--- config.mk ---
export PLATFORM = ihp-sg13g2
export DESIGN_NAME = convolver_sequencer
export DESIGN_NICKNAME = d
export VERILOG_FILES = /design/src/rtl/conv_pkg.sv /design/src/rtl/raster_counter.sv /design/src/rtl/convolver_sequencer.sv
export SDC_FILE = /design/constraint.sdc
export NUM_CORES = 1
export LEC_CHECK = 0
export BUFFER_PORTS_ARGS = -buffer_cell sg13g2_buf_2
export CAP_MARGIN = 20
export CORE_UTILIZATION = 59
export DETAILED_ROUTE_END_ITERATION = 10
export GPL_ROUTABILITY_DRIVEN = 0
export PLACE_DENSITY = 0.9
export RECOVER_POWER = 100
export SLEW_MARGIN = 20
export SYNTH_ARGS = -nofsm -noshare
export SYNTH_HDL_FRONTEND = slang
export SYNTH_SLANG_ARGS = --single-unit
--- constraint.sdc ---
create_clock -name clk -period 2.5 [get_ports clk]
set_input_delay 0.375 -clock clk [delete_from_list [all_inputs] [get_ports clk]]
set_output_delay 0.375 -clock clk [all_outputs]
set_load 0.01 [all_outputs]
--- src/rtl/conv_pkg.sv ---
`default_nettype none
// ============================================================================
// Module : conv_pkg
// Brief  : Shared types and defaults for the convolver sequencer
// Rev    : 1.0  initial release
// ============================================================================
package conv_pkg;

  // Sequencer states, 2-bit encoding
  typedef enum logic [1:0] {
    IDLE   = 2'd0,
    LOAD_W = 2'd1,
    STREAM = 2'd2,
    DONE   = 2'd3
  } state_t;

  localparam int DEF_KERNEL_SIZE = 3;
  localparam int DEF_IMG_WIDTH   = 28;
  localparam int DEF_IMG_HEIGHT  = 28;

  // Number of full KxK windows (out_valid pulses) in a W x H frame
  function automatic int out_valid_count(input int k, input int w, input int h);
    return (h - k + 1) * (w - k + 1);
  endfunction

endpackage : conv_pkg
`default_nettype wire

--- src/rtl/raster_counter.sv ---
`default_nettype none
// ============================================================================
// Module : raster_counter
// Brief  : Raster-order pixel position tracker. Holds the coordinates of the
//          last accepted pixel and flags the pixel about to be accepted as
//          last-in-frame and/or completing a full KxK window.
// Rev    : 1.0  initial release
// ============================================================================
module raster_counter #(
  parameter int KERNEL_SIZE = 3,
  parameter int IMG_WIDTH   = 28,
  parameter int IMG_HEIGHT  = 28,
  parameter int CNT_W       = 5
) (
  input  logic             clk,
  input  logic             reset,
  input  logic             i_clear,
  input  logic             i_en,
  output logic [CNT_W-1:0] o_col,
  output logic [CNT_W-1:0] o_row,
  output logic             o_last,
  output logic             o_win
);

  localparam logic [CNT_W-1:0] c_last_col = CNT_W'(IMG_WIDTH - 1);
  localparam logic [CNT_W-1:0] c_last_row = CNT_W'(IMG_HEIGHT - 1);
  localparam logic [CNT_W-1:0] c_km1      = CNT_W'(KERNEL_SIZE - 1);

  // Position of the next pixel to be accepted; o_col/o_row lag by one pixel
  logic [CNT_W-1:0] r_ncol;
  logic [CNT_W-1:0] r_nrow;
  logic [CNT_W-1:0] r_col;
  logic [CNT_W-1:0] r_row;

  // Flags describe the pixel currently offered for acceptance
  assign o_last = (r_ncol == c_last_col) && (r_nrow == c_last_row);
  assign o_win  = (r_ncol >= c_km1) && (r_nrow >= c_km1);
  assign o_col  = r_col;
  assign o_row  = r_row;

  // Advance the raster position on each accepted pixel; clear wins over enable
  always_ff @(posedge clk or negedge reset) begin
    if (!reset) begin
      r_ncol <= '0;
      r_nrow <= '0;
      r_col  <= '0;
      r_row  <= '0;
    end else if (i_clear) begin
      r_ncol <= '0;
      r_nrow <= '0;
      r_col  <= '0;
      r_row  <= '0;
    end else if (i_en) begin
      r_col <= r_ncol;
      r_row <= r_nrow;
      if (r_ncol == c_last_col) begin
        r_ncol <= '0;
        r_nrow <= r_nrow + 1'b1;
      end else begin
        r_ncol <= r_ncol + 1'b1;
      end
    end
  end

endmodule : raster_counter
`default_nettype wire

--- src/rtl/convolver_sequencer.sv ---
`default_nettype none
// ============================================================================
// Module : convolver_sequencer
// Brief  : Control FSM for the convolver datapath: loads K*K weights, then
//          streams a W x H frame and flags cycles carrying a full-window MAC.
// Rev    : 1.0  initial release
// ============================================================================
module convolver_sequencer
  import conv_pkg::*;
#(
  parameter int KERNEL_SIZE = DEF_KERNEL_SIZE,
  parameter int IMG_WIDTH   = DEF_IMG_WIDTH,
  parameter int IMG_HEIGHT  = DEF_IMG_HEIGHT,
  parameter int WADDR_W     = $clog2(KERNEL_SIZE * KERNEL_SIZE),
  parameter int CNT_W       = $clog2((IMG_WIDTH > IMG_HEIGHT) ? IMG_WIDTH : IMG_HEIGHT)
) (
  input  logic               clk,
  input  logic               reset,
  input  logic               start,
  input  logic               reuse_weights,
  input  logic               abort,
  input  logic               weight_valid,
  output logic               weight_ready,
  output logic               write_weights,
  output logic [WADDR_W-1:0] weight_addr,
  input  logic               pixel_valid,
  output logic               pixel_ready,
  output logic               kernel_shift,
  output logic               out_valid,
  output logic [CNT_W-1:0]   col,
  output logic [CNT_W-1:0]   row,
  output logic               busy,
  output logic               done
);

  localparam logic [WADDR_W-1:0] c_last_waddr = WADDR_W'(KERNEL_SIZE * KERNEL_SIZE - 1);

  state_t             r_state;
  logic [WADDR_W-1:0] r_wcnt;
  logic               r_out_valid;

  logic w_pix_acc;
  logic w_abort;
  logic w_clear;
  logic w_last;
  logic w_win;

  // Strobes decode from registered state so data presented under abort is still taken
  assign w_pix_acc     = (r_state == STREAM) && pixel_valid;
  assign w_abort       = abort && (r_state != IDLE);
  assign w_clear       = w_abort || (r_state == DONE);

  assign weight_ready  = (r_state == LOAD_W);
  assign write_weights = (r_state == LOAD_W) && weight_valid;
  assign weight_addr   = r_wcnt;
  assign pixel_ready   = (r_state == STREAM);
  assign kernel_shift  = w_pix_acc;
  assign out_valid     = r_out_valid;
  assign busy          = (r_state != IDLE);
  assign done          = (r_state == DONE);

  raster_counter #(
    .KERNEL_SIZE (KERNEL_SIZE),
    .IMG_WIDTH   (IMG_WIDTH),
    .IMG_HEIGHT  (IMG_HEIGHT),
    .CNT_W       (CNT_W)
  ) u_raster (
    .clk     (clk),
    .reset   (reset),
    .i_clear (w_clear),
    .i_en    (w_pix_acc),
    .o_col   (col),
    .o_row   (row),
    .o_last  (w_last),
    .o_win   (w_win)
  );

  // Main sequencer: state, weight address counter and the registered window strobe
  always_ff @(posedge clk or negedge reset) begin
    if (!reset) begin
      r_state     <= IDLE;
      r_wcnt      <= '0;
      r_out_valid <= 1'b0;
    end else begin
      r_out_valid <= w_pix_acc && w_win;
      if (w_abort) begin
        r_state <= IDLE;
        r_wcnt  <= '0;
      end else begin
        case (r_state)
          IDLE: begin
            if (start) begin
              r_state <= reuse_weights ? STREAM : LOAD_W;
            end
          end
          LOAD_W: begin
            if (weight_valid) begin
              if (r_wcnt == c_last_waddr) begin
                r_wcnt  <= '0;
                r_state <= STREAM;
              end else begin
                r_wcnt <= r_wcnt + 1'b1;
              end
            end
          end
          STREAM: begin
            if (w_pix_acc && w_last) begin
              r_state <= DONE;
            end
          end
          DONE: begin
            r_wcnt  <= '0;
            r_state <= IDLE;
          end
          default: r_state <= IDLE;
        endcase
      end
    end
  end

endmodule : convolver_sequencer
`default_nettype wire

--- ihp-sg13g2_excerpts/config.mk ---
# Excerpt of ihp-sg13g2/config.mk
# A value set with ?= is a default, which the design's own settings replace.
export DONT_USE_CELLS += \
sg13g2_lgcp_1 \
sg13g2_sighold \
sg13g2_slgcp_1 \
sg13g2_dfrbp_2
export IO_PLACER_V ?= Metal2
export IO_PLACER_H ?= Metal3
export CORE_MARGIN ?= 17.5
export PLACE_DENSITY ?= 0.65
export MIN_ROUTING_LAYER    ?= Metal2
export MAX_ROUTING_LAYER    ?= Metal5
--- ihp-sg13g2_excerpts/tech.lef ---
# Excerpt of ihp-sg13g2/lef/sg13g2_tech.lef
LAYER Metal2
  TYPE ROUTING ;
  DIRECTION VERTICAL ;
  PITCH 0.48 ;
  WIDTH 0.20 ;
END Metal2
LAYER Metal3
  TYPE ROUTING ;
  DIRECTION HORIZONTAL ;
  PITCH 0.42 ;
  WIDTH 0.20 ;
END Metal3
LAYER Metal4
  TYPE ROUTING ;
  DIRECTION VERTICAL ;
  PITCH 0.48 ;
  WIDTH 0.20 ;
END Metal4
LAYER Metal5
  TYPE ROUTING ;
  DIRECTION HORIZONTAL ;
  PITCH 0.42 ;
  WIDTH 0.20 ;
END Metal5
# Excerpt of ihp-sg13g2/lef/sg13g2_stdcell.lef
SITE CoreSite
  CLASS CORE ;
  SIZE 0.48 BY 3.78 ;
END CoreSite
--- ihp-sg13g2_excerpts/setRC.tcl ---
# Excerpt of ihp-sg13g2/setRC.tcl
# kohm/um and pF/um, for estimates until the routed wires are extracted.
set_layer_rc -layer Metal2 -resistance 2.53519E-03 -capacitance 1.69121E-04
set_layer_rc -layer Metal3 -resistance 1.54329E-03 -capacitance 1.82832E-04
set_layer_rc -layer Metal4 -resistance 6.31424E-04 -capacitance 1.66454E-04
set_layer_rc -layer Metal5 -resistance 6.84051E-04 -capacitance 8.57431E-05
set_wire_rc -signal -resistance 2.07259E-03 -capacitance 1.73072E-04
set_wire_rc -clock -resistance 2.48603E-03 -capacitance 1.44812E-04
--- ihp-sg13g2_excerpts/cells.lib ---
/* Excerpt of the cell library that the flow read, with its values unchanged. Cells: for some kinds
   of gate, the type with the most instances after synthesis of the first run. Some cells of the
   worst setup path after layout of the first run are included. Some of that path's arcs have their
   delay table, with only the index points near the path's slews and loads. The other tables are
   samples, cut to their first index points. Other cells, attributes and tables are omitted. */
/* ihp-sg13g2/lib/sg13g2_stdcell_typ_1p20V_25C.lib */
library (sg13g2_stdcell_typ_1p20V_25C) {
  delay_model : table_lookup;
  capacitive_load_unit (1,pf);
  leakage_power_unit : "1pW";
  time_unit : "1ns";
  voltage_unit : "1V";
  input_threshold_pct_fall : 50;
  input_threshold_pct_rise : 50;
  nom_temperature : 25;
  nom_voltage : 1.2;
  output_threshold_pct_fall : 50;
  output_threshold_pct_rise : 50;
  slew_lower_threshold_pct_fall : 20;
  slew_lower_threshold_pct_rise : 20;
  slew_upper_threshold_pct_fall : 80;
  slew_upper_threshold_pct_rise : 80;
  operating_conditions (sg13g2_stdcell_typ_1p20V_25C) {
    process : 1;
    temperature : 25;
    voltage : 1.2;
  }
  power_lut_template (POWER_7x7ds1) {
    variable_1 : input_transition_time;
    variable_2 : total_output_net_capacitance;
  }
  lu_table_template (TIMING_DELAY_7x7ds1) {
    variable_1 : input_net_transition;
    variable_2 : total_output_net_capacitance;
  }
  power_lut_template (passive_POWER_7x1ds1) {
    variable_1 : input_transition_time;
  }
  cell (sg13g2_a21oi_1) {
    area : 9.072;
    cell_leakage_power : 114.477;
    pin (Y) {
      direction : "output";
      function : "!((A1*A2)+B1)";
      timing () {
        related_pin : "A2";
        timing_sense : negative_unate;
        timing_type : combinational;
        cell_rise (TIMING_DELAY_7x7ds1) {
          index_1 ("0.0966, 0.174");
          index_2 ("0.001, 0.0234");
          values ( \
            "0.0831245, 0.219637", \
            "0.100136, 0.247476" \
          );
        }
      }
    }
    pin (A1) {
      direction : "input";
      capacitance : 0.00301392;
    }
    pin (A2) {
      direction : "input";
      capacitance : 0.00304949;
    }
    pin (B1) {
      direction : "input";
      capacitance : 0.00287829;
    }
  }
  cell (sg13g2_buf_1) {
    area : 7.2576;
    pin (X) {
      direction : "output";
      function : "A";
      timing () {
        related_pin : "A";
        timing_sense : positive_unate;
        timing_type : combinational;
        cell_fall (TIMING_DELAY_7x7ds1) {
          index_1 ("0.0186, 0.0966, 0.174, 0.3294");
          index_2 ("0.001, 0.0234, 0.039, 0.0648");
          values ( \
            "0.0526983, 0.107891, 0.142774, 0.200168", \
            "0.0854813, 0.142136, 0.177085, 0.234525", \
            "0.105421, 0.163464, 0.198522, 0.256115", \
            "0.132725, 0.194589, 0.229552, 0.287209" \
          );
        }
      }
    }
    pin (A) {
      direction : "input";
      capacitance : 0.00226339;
    }
  }
  cell (sg13g2_dfrbpq_1) {
    area : 48.9888;
    cell_leakage_power : 510.516;
    pin (Q) {
      direction : "output";
      function : "IQ";
      timing () {
        related_pin : "CLK";
        timing_sense : non_unate;
        timing_type : rising_edge;
        cell_rise (TIMING_DELAY_7x7ds1) {
          index_1 ("0.0186, 0.0966");
          index_2 ("0.001, 0.0234");
          values ( \
            "0.156312, 0.221556", \
            "0.193883, 0.259702" \
          );
        }
      }
    }
    pin (CLK) {
      direction : "input";
      capacitance : 0.00276968;
      internal_power () {
        rise_power (passive_POWER_7x1ds1) {
          index_1 ("0.0186, 0.0966, 0.174");
          values ( \
            "0.0110468, 0.0106605, 0.0106869" \
          );
        }
      }
    }
    pin (D) {
      direction : "input";
      capacitance : 0.00141962;
    }
    pin (RESET_B) {
      direction : "input";
      capacitance : 0.00508666;
    }
    ff (IQ,IQN) {
      clear : "RESET_B'";
      clocked_on : "CLK";
      next_state : "D";
    }
  }
  cell (sg13g2_inv_1) {
    area : 5.4432;
    cell_leakage_power : 63.0032;
    pin (Y) {
      direction : "output";
      function : "!(A)";
    }
    pin (A) {
      direction : "input";
      capacitance : 0.00286745;
    }
  }
  cell (sg13g2_nand2_1) {
    area : 7.2576;
    cell_leakage_power : 81.2456;
    pin (Y) {
      direction : "output";
      function : "!(A*B)";
      internal_power () {
        related_pin : "B";
        rise_power (POWER_7x7ds1) {
          index_1 ("0.0186, 0.0966, 0.174");
          index_2 ("0.001, 0.0234, 0.039");
          values ( \
            "0.00191815, 0.00206323, 0.00203896", \
            "0.00176814, 0.00192937, 0.00193448", \
            "0.00188254, 0.00186873, 0.00190522" \
          );
        }
      }
    }
    pin (A) {
      direction : "input";
      capacitance : 0.00288593;
    }
    pin (B) {
      direction : "input";
      capacitance : 0.00297812;
    }
  }
  cell (sg13g2_nand3b_1) {
    area : 12.7008;
    pin (Y) {
      direction : "output";
      function : "!(!A_N*B*C)";
      timing () {
        related_pin : "B";
        timing_sense : negative_unate;
        timing_type : combinational;
        cell_fall (TIMING_DELAY_7x7ds1) {
          index_1 ("0.0186, 0.0966");
          index_2 ("0.001, 0.0234, 0.039");
          values ( \
            "0.0562315, 0.19242, 0.285745", \
            "0.0810279, 0.225939, 0.319727" \
          );
        }
      }
    }
    pin (A_N) {
      direction : "input";
      capacitance : 0.00222256;
    }
    pin (B) {
      direction : "input";
      capacitance : 0.00297309;
    }
    pin (C) {
      direction : "input";
      capacitance : 0.00298984;
    }
  }
  cell (sg13g2_nand4_1) {
    area : 10.8864;
    pin (Y) {
      direction : "output";
      function : "!(A*B*C*D)";
      timing () {
        related_pin : "C";
        timing_sense : negative_unate;
        timing_type : combinational;
        cell_fall (TIMING_DELAY_7x7ds1) {
          index_1 ("0.174, 0.3294, 0.6408, 1.263");
          index_2 ("0.001, 0.0234");
          values ( \
            "0.122763, 0.31317", \
            "0.149237, 0.359991", \
            "0.184844, 0.43981", \
            "0.231357, 0.56474" \
          );
        }
      }
    }
    pin (A) {
      direction : "input";
      capacitance : 0.00287103;
    }
    pin (B) {
      direction : "input";
      capacitance : 0.00301034;
    }
    pin (C) {
      direction : "input";
      capacitance : 0.00302907;
    }
    pin (D) {
      direction : "input";
      capacitance : 0.00299934;
    }
  }
  cell (sg13g2_nor2_1) {
    area : 7.2576;
    cell_leakage_power : 82.9235;
    pin (Y) {
      direction : "output";
      function : "!(A+B)";
    }
    pin (A) {
      direction : "input";
      capacitance : 0.00304068;
    }
    pin (B) {
      direction : "input";
      capacitance : 0.00291906;
    }
  }
  cell (sg13g2_nor4_1) {
    area : 10.8864;
    pin (Y) {
      direction : "output";
      function : "!(A+B+C+D)";
      timing () {
        related_pin : "C";
        timing_sense : negative_unate;
        timing_type : combinational;
        cell_rise (TIMING_DELAY_7x7ds1) {
          index_1 ("0.0186, 0.0966, 0.174");
          index_2 ("0.001, 0.0234, 0.039, 0.0648");
          values ( \
            "0.0976314, 0.364548, 0.54786, 0.850522", \
            "0.121566, 0.390387, 0.574334, 0.877756", \
            "0.138547, 0.414868, 0.598958, 0.902999" \
          );
        }
      }
    }
    pin (A) {
      direction : "input";
      capacitance : 0.00298675;
    }
    pin (B) {
      direction : "input";
      capacitance : 0.003003;
    }
    pin (C) {
      direction : "input";
      capacitance : 0.00297233;
    }
    pin (D) {
      direction : "input";
      capacitance : 0.00283259;
    }
  }
}
[The excerpt's cells in the synthesized netlist of the first run]
Instances and area
  dfrbpq_1: number 27, total area 1322.7 µm²
  nand2_1: number 27, total area 196.0 µm²
  a21oi_1: number 19, total area 172.4 µm²
  inv_1: number 12, total area 65.3 µm²
  nor2_1: number 10, total area 72.6 µm²
  nand4_1: number 4, total area 43.5 µm²
  buf_1: number 4, total area 29.0 µm²
  nand3b_1: number 2, total area 25.4 µm²
  nor4_1: number 2, total area 21.8 µm²
  types not in the excerpt (19): number 51, total area 556.9 µm²
  total: number 158, total area 2505.6 µm²

[Cell delays on the worst setup path of the routed design of the first run]
Loads are pin plus wire capacitance. Wire resistance can move a delay away from a plain table lookup.
Launch
  path type: flip-flop to flip-flop
  launch clock arrival: 0.2025 ns
Arcs
  dfrbpq_1: arc CLK -> Q, edges rise -> rise, input wire delay 0.0000 ns, slew at the input 0.0695 ns, load capacitance 0.0211 pF, cell delay 0.2394 ns
  nand3b_1: arc B -> Y, edges rise -> fall, input wire delay 0.0005 ns, slew at the input 0.0928 ns, load capacitance 0.0136 pF, cell delay 0.1608 ns
  buf_1: arc A -> X, edges fall -> fall, input wire delay 0.0002 ns, slew at the input 0.1376 ns, load capacitance 0.0387 pF, cell delay 0.1874 ns
  nor4_1: arc C -> Y, edges fall -> rise, input wire delay 0.0006 ns, slew at the input 0.1255 ns, load capacitance 0.0278 pF, cell delay 0.4508 ns
  nand4_1: arc C -> Y, edges rise -> fall, input wire delay 0.0002 ns, slew at the input 0.5029 ns, load capacitance 0.0042 pF, cell delay 0.2021 ns
  a21oi_1: arc A2 -> Y, edges fall -> rise, input wire delay 0.0000 ns, slew at the input 0.1302 ns, load capacitance 0.0027 pF, cell delay 0.1014 ns
At the end point
  arrival: 1.5458 ns
  data required time: 2.5783 ns
  slack: 1.0324 ns

==> flow_summary.toml, run 1 <==
[clocking]
clockRootBuffer = "buf_2"
clkSlewWorstSetupHoldPaths_ps = 70
cts_setup_buffers = 0
cts-resized-gates = 0
cts_tree = "built"
clkLatencyLatePin_ps = 210
cts_buffers = 5
clock-sinks = 27
cts_max_path_buffers = 2
ctsHtreeMaxLevel = 2
cts_hold_buffers = 0

[synthesis]
syn_area_per_cell_um2 = 15.86
ys_types = 28
synth_top_area_share_pct = 52.79
synth_top_area_cell = "dfrbpq_1"
yosys_register_bits = 27
syn_inst = 158
synth.yosys.warnings = 1
ys_seq_area_share_pct = 52.79
ys_top_cells_by_count = "dfrbpq_1, nand2_1, a21oi_1"
synthTopCellsByArea = "dfrbpq_1, nand2_1, a21oi_1"
syn_nets = 165
synthFlopType = "dfrbpq_1"
syn_area_um2 = 2506

[pwr]
p_clk_share_pct = 13.7
p_leak_nw = 82.77
switching_power_w = 0.0001955
swShare_pct = 21.32
comb_power_share_pct = 14.8
p_per_area_nw_per_um2 = 330.2
p_seq_share_pct = 71.5
p_int_w = 0.0007215
ir_worst_vdd_v = 0.003760

[worst_hold_path]
min_path_type = "reg -> reg"
min_from = "u_raster.o_col[0]"

[run_status]
status = "complete, no violations"

[detailed_routing]
ant_nets = 0
dr.first_iter.drc_count = 118
wirelength_um = 4489
vias_per_cell = 6.321
via_count = 1239
avgRoutedWirePerCell_um = 22.90
drc = 0
drtPass1Iterations = 4

[final_layout]
num_antenna_cells = 0
num-fill-cells = 189
final_nets = 204
syn_to_final_growth_pct = 10.86
drive_above_1_share_pct = 5.102
multi_input_area_um2 = 1054
seq_area_um2 = 1323
final_util_pct = 70.88
fin_area_um2 = 2778

[setup_path]
worstPathArrival_ps = 1550
crit_path_end_kind = "flip-flop"
reg2reg_slack_ps = 1030
startpoint_type = "flip-flop"
worst-setup-path-type = "reg -> reg"
worstPathMaxFanout = 8
cp-startpoint = "r_state[1]"
reg2reg_from = "r_state[1]"
worstPathRequired_ps = 2580

[die]
initial_core_util_pct = 63.94
tap_cells = 0
die_area_um2 = 10030
rows = 16
io_pins = 28
chipWidth_um = 100.2
core-area_um2 = 3919
chipHeight_um = 100.2

[grt]
grt_max_degree = 9
grt_pass1_wl_um = 7308
grtUsageTotal_pct = 6.685
overflow = 0
first_global_vias = 1214
antenna_found_initial = 0

[timing]
tightest_slew_ps = 502.9
finClkSkew_ps = 4.281
rsz0062_at_grt = "no"
fmaxAchievable_mhz = 681.4
slew_violations = 0
hold_viol = 0
slew_headroom_pct = 79.95
whs_ps = 305.1
fin_crit_sh_pct = 58.70
layout_min_cycle_time_ps = 1468
drv_fanout = 0
setup_viol = 0
setup_tns_ps = 0

[flow_run]
drv_cap = 0

[place]
place_area_um2 = 2778
place_hpwl_um = 3529
io_buffers = 27
-- path summary, 6_finish.rpt --
check | end | cells past startpoint
worst max-delay path | u_raster.r_nrow[3] | 5
worst min-delay path | u_raster.o_col[0] | 2
worst max register to register | u_raster.r_nrow[3] | 5
worst min register to register | u_raster.o_col[0] | 2
max in group asynchronous | r_state[0] | 2
min in group asynchronous | u_raster.o_row[0] | 1
-- through the flow --
| step | power, W | cells | setup slack, ps |
|---|---|---|---|
| 3_3_place_gp | 0.0008016 | 190 | 1139 |
| 2_1_floorplan | 0.0007499 | 158 | 1382 |
| 4_1_cts | 0.0009279 | 196 | 1110 |
| 6_report | 0.0009171 | 196 | 1032 |
| 3_5_place_dp | 0.0008104 | 190 | 1072 |
| 5_1_grt | 0.0009534 | 196 | 922.9 |
-- worst max-delay path: stages (launching register included) --
cell and delay (ps):
dfrbpq_1 240, nand3b_1 160, buf_1 190, nor4_1 450, nand4_1 200, a21oi_1 100
-- cells by family after synthesis --
logic type      synth area share, %
mux                          0.7241
buf+inv                       4.707
compound gates                12.81
xor+xnor                      3.476
simple gates                  25.49
flops                         52.79
-- placed cells by master (no fill, tap or decap), drive strengths merged, types with 2 or more instances in the layout --
| master | synthesis | routed |
|---|---|---|
| a21o | 2 | 2 |
| a21oi | 19 | 19 |
| a221oi | 2 | 2 |
| a22oi | 2 | 2 |
| and2 | 4 | 4 |
| buf | 6 | 43 |
| dfrbpq | 27 | 27 |
| inv | 12 | 13 |
| nand2 | 27 | 27 |
| nand2b | 2 | 2 |
| nand3 | 7 | 7 |
| nand3b | 2 | 2 |
| nand4 | 4 | 4 |
| nor2 | 10 | 10 |
| nor2b | 3 | 3 |
| nor3 | 6 | 6 |
| nor4 | 3 | 3 |
| o21ai | 8 | 8 |
| or2 | 2 | 2 |
| xnor2 | 5 | 5 |
-- state kept, by name, indices dropped and copies added (netlist names) --
signal	cells
u_raster.o_col	5
u_raster.o_row	5
u_raster.r_ncol	5
u_raster.r_nrow	5
weight_addr	4
r_state	2
out_valid	1
-- cell type report --
cell class,instances,area share (%)
clock buffer,5,1.633
clock inverter,1,0.1960
inverter,12,2.351
multi-input combinational,113,37.95
sequential,27,47.62
timing repair buffer,38,10.25
-- metal layers --
metal	part of all wire [%]	wire length, um	global-route usage (%)
Metal2	55	2449	18.07
Metal3	40	1775	9.156
Metal4	5.9	263	0.7466
Metal5	0	0	0
-- power groups by stage --
stage | Clock (W) | Sequential (W) | Combinational (W)
finish | 0.000125 | 0.000656 | 0.000136
global route | 0.000144 | 0.000657 | 0.000153
CTS | 0.000130 | 0.000655 | 0.000143
detailed placement | 0 | 0.000668 | 0.000142
global placement | 0 | 0.000665 | 0.000136
floorplan | 0 | 0.000669 | 0.0000813
No activity file was read; power rests on OpenSTA's default activity.
==> inputs of run 2 (changes only) <==
CORE_UTILIZATION = 50   (was 59)
PLACE_DENSITY = 0.81   (was 0.9)
clock period = 1.3 ns   (was 2.5 ns; I/O delays follow)
==> run 2 against run 1 <==
Register-to-register slack worse by 870 ps. Count of clock-buffer cells in the layout stayed put. Routed wire length up 2.0%. Flip-flop and latch count unchanged. Critical path depth unchanged. Core utilization is 12 points lower. First-iteration DRC count rose by 30%. Global-route usage down 0.40 points. Die area rose by 12%. Largest power group unchanged. Worst setup slack worse by 890 ps. Sequential share of layout area down 0.89 points. Total power rose by 100%.
==> flow_summary.toml, run 2 (same netlist as run 1, synthesis figures left out) <==
[timing]
finClkSkew_ps = 6.736
fin_crit_sh_pct = 88.85
drv_fanout = 0
slew_headroom_pct = 87.16
layout_min_cycle_time_ps = 1155
setup_viol = 0
slew_violations = 0
setup_tns_ps = 0
rsz0062_at_grt = "no"
fmaxAchievable_mhz = 865.7
tightest_slew_ps = 321.8
hold_viol = 0
whs_ps = 215.8

[clocking]
clkLatencyLatePin_ps = 190
clock-sinks = 27
cts_buffers = 5
clockRootBuffer = "buf_4"
clkSlewWorstSetupHoldPaths_ps = 50
cts_tree = "built"
cts_hold_buffers = 0
cts_max_path_buffers = 2
ctsHtreeMaxLevel = 2
cts-resized-gates = 0
cts_setup_buffers = 0

[final_layout]
num_antenna_cells = 0
seq_area_um2 = 1323
layout_common_cells = "buf_1, nand2_1, dfrbpq_1"
num-fill-cells = 266
syn_to_final_growth_pct = 12.96
multi_input_area_um2 = 1065
drive_above_1_share_pct = 5.556
final_nets = 206
layout_commonest_cell = "buf_1"

[detailed_routing]
dr_wl_metal4_um = 217
dr.first_iter.drc_count = 153
via_count = 1233
drt-metal2-wl_um = 2676
avgRoutedWirePerCell_um = 23.14
vias_per_cell = 6.227
route.metal3.wl_um = 1687
drc = 0
drtPass1Iterations = 4
wirelength_um = 4581
ant_nets = 0

[worst_hold_path]
min_from = "reuse_weights"
min_to = "r_state[0]"
hold_depth = 4
min_path_type = "in -> reg"

[pwr]
ir_worst_vdd_v = 0.007243
p_total_w = 0.001845
p_clk_share_pct = 16.9
p_seq_share_pct = 68.7
swShare_pct = 20.69
p_int_w = 0.001463
p_leak_nw = 130.5
comb_power_share_pct = 14.3
p_per_area_nw_per_um2 = 651.9
switching_power_w = 0.0003817

[setup_path]
worst-setup-path-type = "reg -> out"
reg2reg_depth = 5
worstPathArrival_ps = 960
worstPathMaxFanout = 8
worstPathRequired_ps = 1110
reg2reg_slack_ps = 160
reg2reg_from = "r_state[0]"
crit_path_end_kind = "output pin"
startpoint_type = "flip-flop"
r2r-end = "u_raster.r_ncol[4]"

[place]
place_hpwl_um = 3708
io_buffers = 27

[die]
rows = 18
chipWidth_um = 105.8
chipHeight_um = 105.8
die_area_um2 = 11190
initial_core_util_pct = 52.55
core-area_um2 = 4768
tap_cells = 0
io_pins = 28

[grt]
grt_max_degree = 9
grtUsageTotal_pct = 6.285
first_global_vias = 1197
antenna_found_initial = 0
grt_pass1_wl_um = 7653
overflow = 0

[run_status]
status = "complete, no violations"

[flow_run]
drv_cap = 0
run 2: changes by cell type in the layout (fill, tap and decap cells not counted), sizes merged:
| cell | before | now |
|---|---|---|
| buf | 43 | 45 |
run 2: worst max-delay path by stage:
stage	startpoint	to	cells after the start
after floorplan	r_state[0]	u_raster.r_nrow[4]	5
after global placement	pixel_valid	u_raster.r_nrow[3]	5
after detailed placement	pixel_valid	u_raster.r_nrow[3]	5
after CTS	r_state[1]	write_weights	5
after global routing	r_state[1]	u_raster.r_ncol[4]	5
final	r_state[1]	write_weights	5
run 2: power by group through the flow:
stage	Sequential, W	Clock (W)	Combinational, W
floorplan	0.00129	0	0.000156
global placement	0.00128	0	0.000269
detailed placement	0.00129	0	0.000279
CTS	0.00127	0.000320	0.000281
global route	0.00127	0.000350	0.000301
finish	0.00127	0.000313	0.000264
run 2: cell type report:
class,count,area share (%)
Sequential cell,27,46.73
Inverter,12,2.308
Multi-Input combinational cell,113,37.63
Timing Repair Buffer,40,10.58
Clock buffer,5,2.564
Clock inverter,1,0.1923
run 2: routing by layer:
metal   share of wire, %  vias to the layer above  track usage, %
Metal5                 0                        -               0
Metal4               4.7                        0          0.1761
Metal3                37                       48           7.980
Metal2                58                      542           18.35
Metal1                 -                      643               -
run 2: per-stage QoR:
stage	setup slack, ps	cell area (um2)	instances	util (%)
final	144.9	2830	198	59.36
after global routing	61.89	2830	198	59.36
after CTS	142.0	2870	198	60.20
after detailed placement	147.4	2792	192	58.56
after global placement	210.2	2792	192	58.56
after floorplan	306.3	2506	158	-
run 2: critical path, cell delays in order (launching register included):
cell,delay [ps]
dfrbpq_1,180
buf_1,130
buf_1,120
nor2b_1,110
and2_1,120
buf_1,90
==> inputs of run 3 (changes only) <==
ABC_AREA = 1   (was default)
==> run 3 against run 2 <==
Via count increased by 7.8%. Final cell count increased by 6.6%. Sequential share of layout area decreased by 0.32 points. Non-clock buffer count decreased by 1. Critical endpoint is now kernel_shift. Largest power group unchanged. Highest routed layer is now Metal5.
==> flow_summary.toml, run 3 <==
[detailed_routing]
drc = 0
drtPass1Iterations = 4
dr.first_iter.drc_count = 107
ant_nets = 0
wirelength_um = 4751
avgRoutedWirePerCell_um = 22.52
vias_per_cell = 6.299
via_count = 1329

[place]
place_area_um2 = 2794
place_hpwl_um = 3598
io_buffers = 27
dp.cells = 202

[worst_hold_path]
hold_depth = 4
min_path_type = "in -> reg"

[synthesis]
ys_types = 25
synthFlopType = "dfrbpq_1"
syn_area_um2 = 2529
ys_top_cells_by_count = "nand2_1, dfrbpq_1, inv_1"
synth.yosys.warnings = 1
synthTopCellsByArea = "dfrbpq_1, nand2_1, a21oi_1"
yosysMostFrequentCell = "nand2_1"
syn_area_per_cell_um2 = 14.88
synth_top_area_cell = "dfrbpq_1"
synth_top_area_share_pct = 52.30
yosys_register_bits = 27
syn_inst = 170
syn_nets = 177
ys_seq_area_share_pct = 52.30

[die]
chipWidth_um = 106.1
initial_core_util_pct = 52.68
tap_cells = 0
rows = 18
chipHeight_um = 106.1
core-area_um2 = 4801
io_pins = 28
die_area_um2 = 11260

[flow_run]
drv_cap = 0

[setup_path]
worstPathArrival_ps = 1010
cp-startpoint = "r_state[0]"
path_common_cell = "buf_2"
worstPathRequired_ps = 1110
reg2reg_from = "r_state[1]"
reg2reg_slack_ps = 150
crit_chain = "inv_8, nand2_2, nor2b_2, buf_1, buf_2, buf_2"
worstPathMaxFanout = 8
reg2reg_depth = 8
max_stage_delay_ps = 220
cp_slowest_cell = "dfrbpq_2"
crit_path_end = "kernel_shift"
r2r-end = "u_raster.r_nrow[3]"
startpoint_type = "flip-flop"
crit_path_end_kind = "output pin"
worst-setup-path-type = "reg -> out"

[clocking]
clockRootBuffer = "buf_4"
clock-sinks = 27
ctsHtreeMaxLevel = 2
cts_buffers = 5
clkLatencyLatePin_ps = 200
cts_hold_buffers = 0
cts_max_path_buffers = 2
clkSlewWorstSetupHoldPaths_ps = 50
cts_tree = "built"

[grt]
grt_pass1_wl_um = 7581
antenna_found_initial = 0
grt_max_degree = 9
first_global_vias = 1252
grtUsageTotal_pct = 6.174
overflow = 0

[final_layout]
instances_no_fill = 211
multi_input_area_um2 = 997.9
seq_area_um2 = 1326
layout_common_cells = "nand2_1, buf_1, dfrbpq_1"
syn_to_final_growth_pct = 12.98
fin_area_um2 = 2858
num_antenna_cells = 0
drive_above_1_share_pct = 11.85
layout_commonest_cell = "nand2_1"
final_nets = 219
num-fill-cells = 269

[timing]
slew_headroom_pct = 86.87
fin_crit_sh_pct = 92.37
layout_min_cycle_time_ps = 1201
rsz0062_at_grt = "no"
setup_tns_ps = 0
tightest_slew_ps = 329.2
fmaxAchievable_mhz = 832.8
setup_viol = 0
drv_fanout = 0
slew_violations = 0
hold_viol = 0
finClkSkew_ps = 2.493

[pwr]
p_leak_nw = 132.6
ir_worst_vdd_v = 0.009281
p_clk_share_pct = 11.5
p_int_w = 0.001926
swShare_pct = 30.51
p_per_area_nw_per_um2 = 969.9
switching_power_w = 0.0008457
p_seq_share_pct = 57.4
comb_power_share_pct = 31.1

[run_status]
status = "complete, no violations"
run 3: cell count changes after synthesis, moves of 4 or more:
cell | previous run | this run
and2_1 | 4 | 0
nand2_1 | 27 | 32
o21ai_1 | 8 | 18
inv_1 | 12 | 21
run 3: power by group through the flow:
stage	Combinational [W]	Sequential (W)	Clock, W
global route	0.000961	0.00162	0.000355
finish	0.000863	0.00159	0.000318
floorplan	0.000552	0.00162	0
detailed placement	0.000891	0.00160	0
global placement	0.000867	0.00159	0
CTS	0.000897	0.00159	0.000325
run 3: repair_timing:
action                                  CTS  global route
setup buffers                             0             3
resized for setup                         1             1
endpoints found under the setup margin    1             1
gates cloned                              0             0
run 3: worst min-delay path by stage:
stage                  startpoint                 end  slack, ps
2_1_floorplan  u_raster.r_nrow[4]  u_raster.r_nrow[4]        280
6_report            reuse_weights          r_state[0]        250
4_1_cts                     reset      weight_addr[3]        230
5_1_grt             reuse_weights          r_state[1]        240
3_3_place_gp    u_raster.o_col[3]   u_raster.o_col[3]        290
3_5_place_dp    u_raster.o_col[3]   u_raster.o_col[3]        290
run 3: cell families (layout without fill, tap and decap cells):
logic type	Yosys count	count (layout)	synth area share, %
and+or+nand+nor	74	74	24.53
AOI/OAI and AO/OA	38	38	13.77
buffers and inverters	29	70	8.250
DFF	27	27	52.30
xor gates and xnor gates	2	2	1.148
run 3: per-stage QoR:
| stage | hold WS [ps] | power (W) | util, % | setup slack, ps |
|---|---|---|---|---|
| floorplan | 281.3 | 0.002170 | - | 382.3 |
| global placement | 292.1 | 0.002460 | 58.20 | 186.4 |
| detailed placement | 293.1 | 0.002495 | 58.20 | 158.5 |
| CTS | 231.5 | 0.002816 | 59.86 | 11.89 |
| global route | 236.2 | 0.002933 | 59.52 | 19.80 |
| finish | 245.2 | 0.002772 | 59.52 | 99.24 |
run 3: worst max-delay path, delay by kind of cell (launching register included):
family | cells | cell delay, ps
buffers and inverters | 4 | 440
flip-flops | 1 | 220
AND/OR/NAND/NOR | 2 | 160
run 3: layout make-up:
| type | instances | area share [%] |
|---|---|---|
| sequential | 27 | 46.41 |
| inverter | 25 | 5.460 |
| clock buffer | 5 | 2.540 |
| clock inverter | 1 | 0.1905 |
| timing repair buffer | 39 | 10.48 |
| multi-input combinational | 114 | 34.92 |
run 3: per-layer routing:
layer	track usage, %	wire (um)	up-vias
Metal1	-	-	657
Metal2	15.69	2352	621
Metal3	9.496	2141	49
Metal4	0.3069	252	2
Metal5	0	5	-
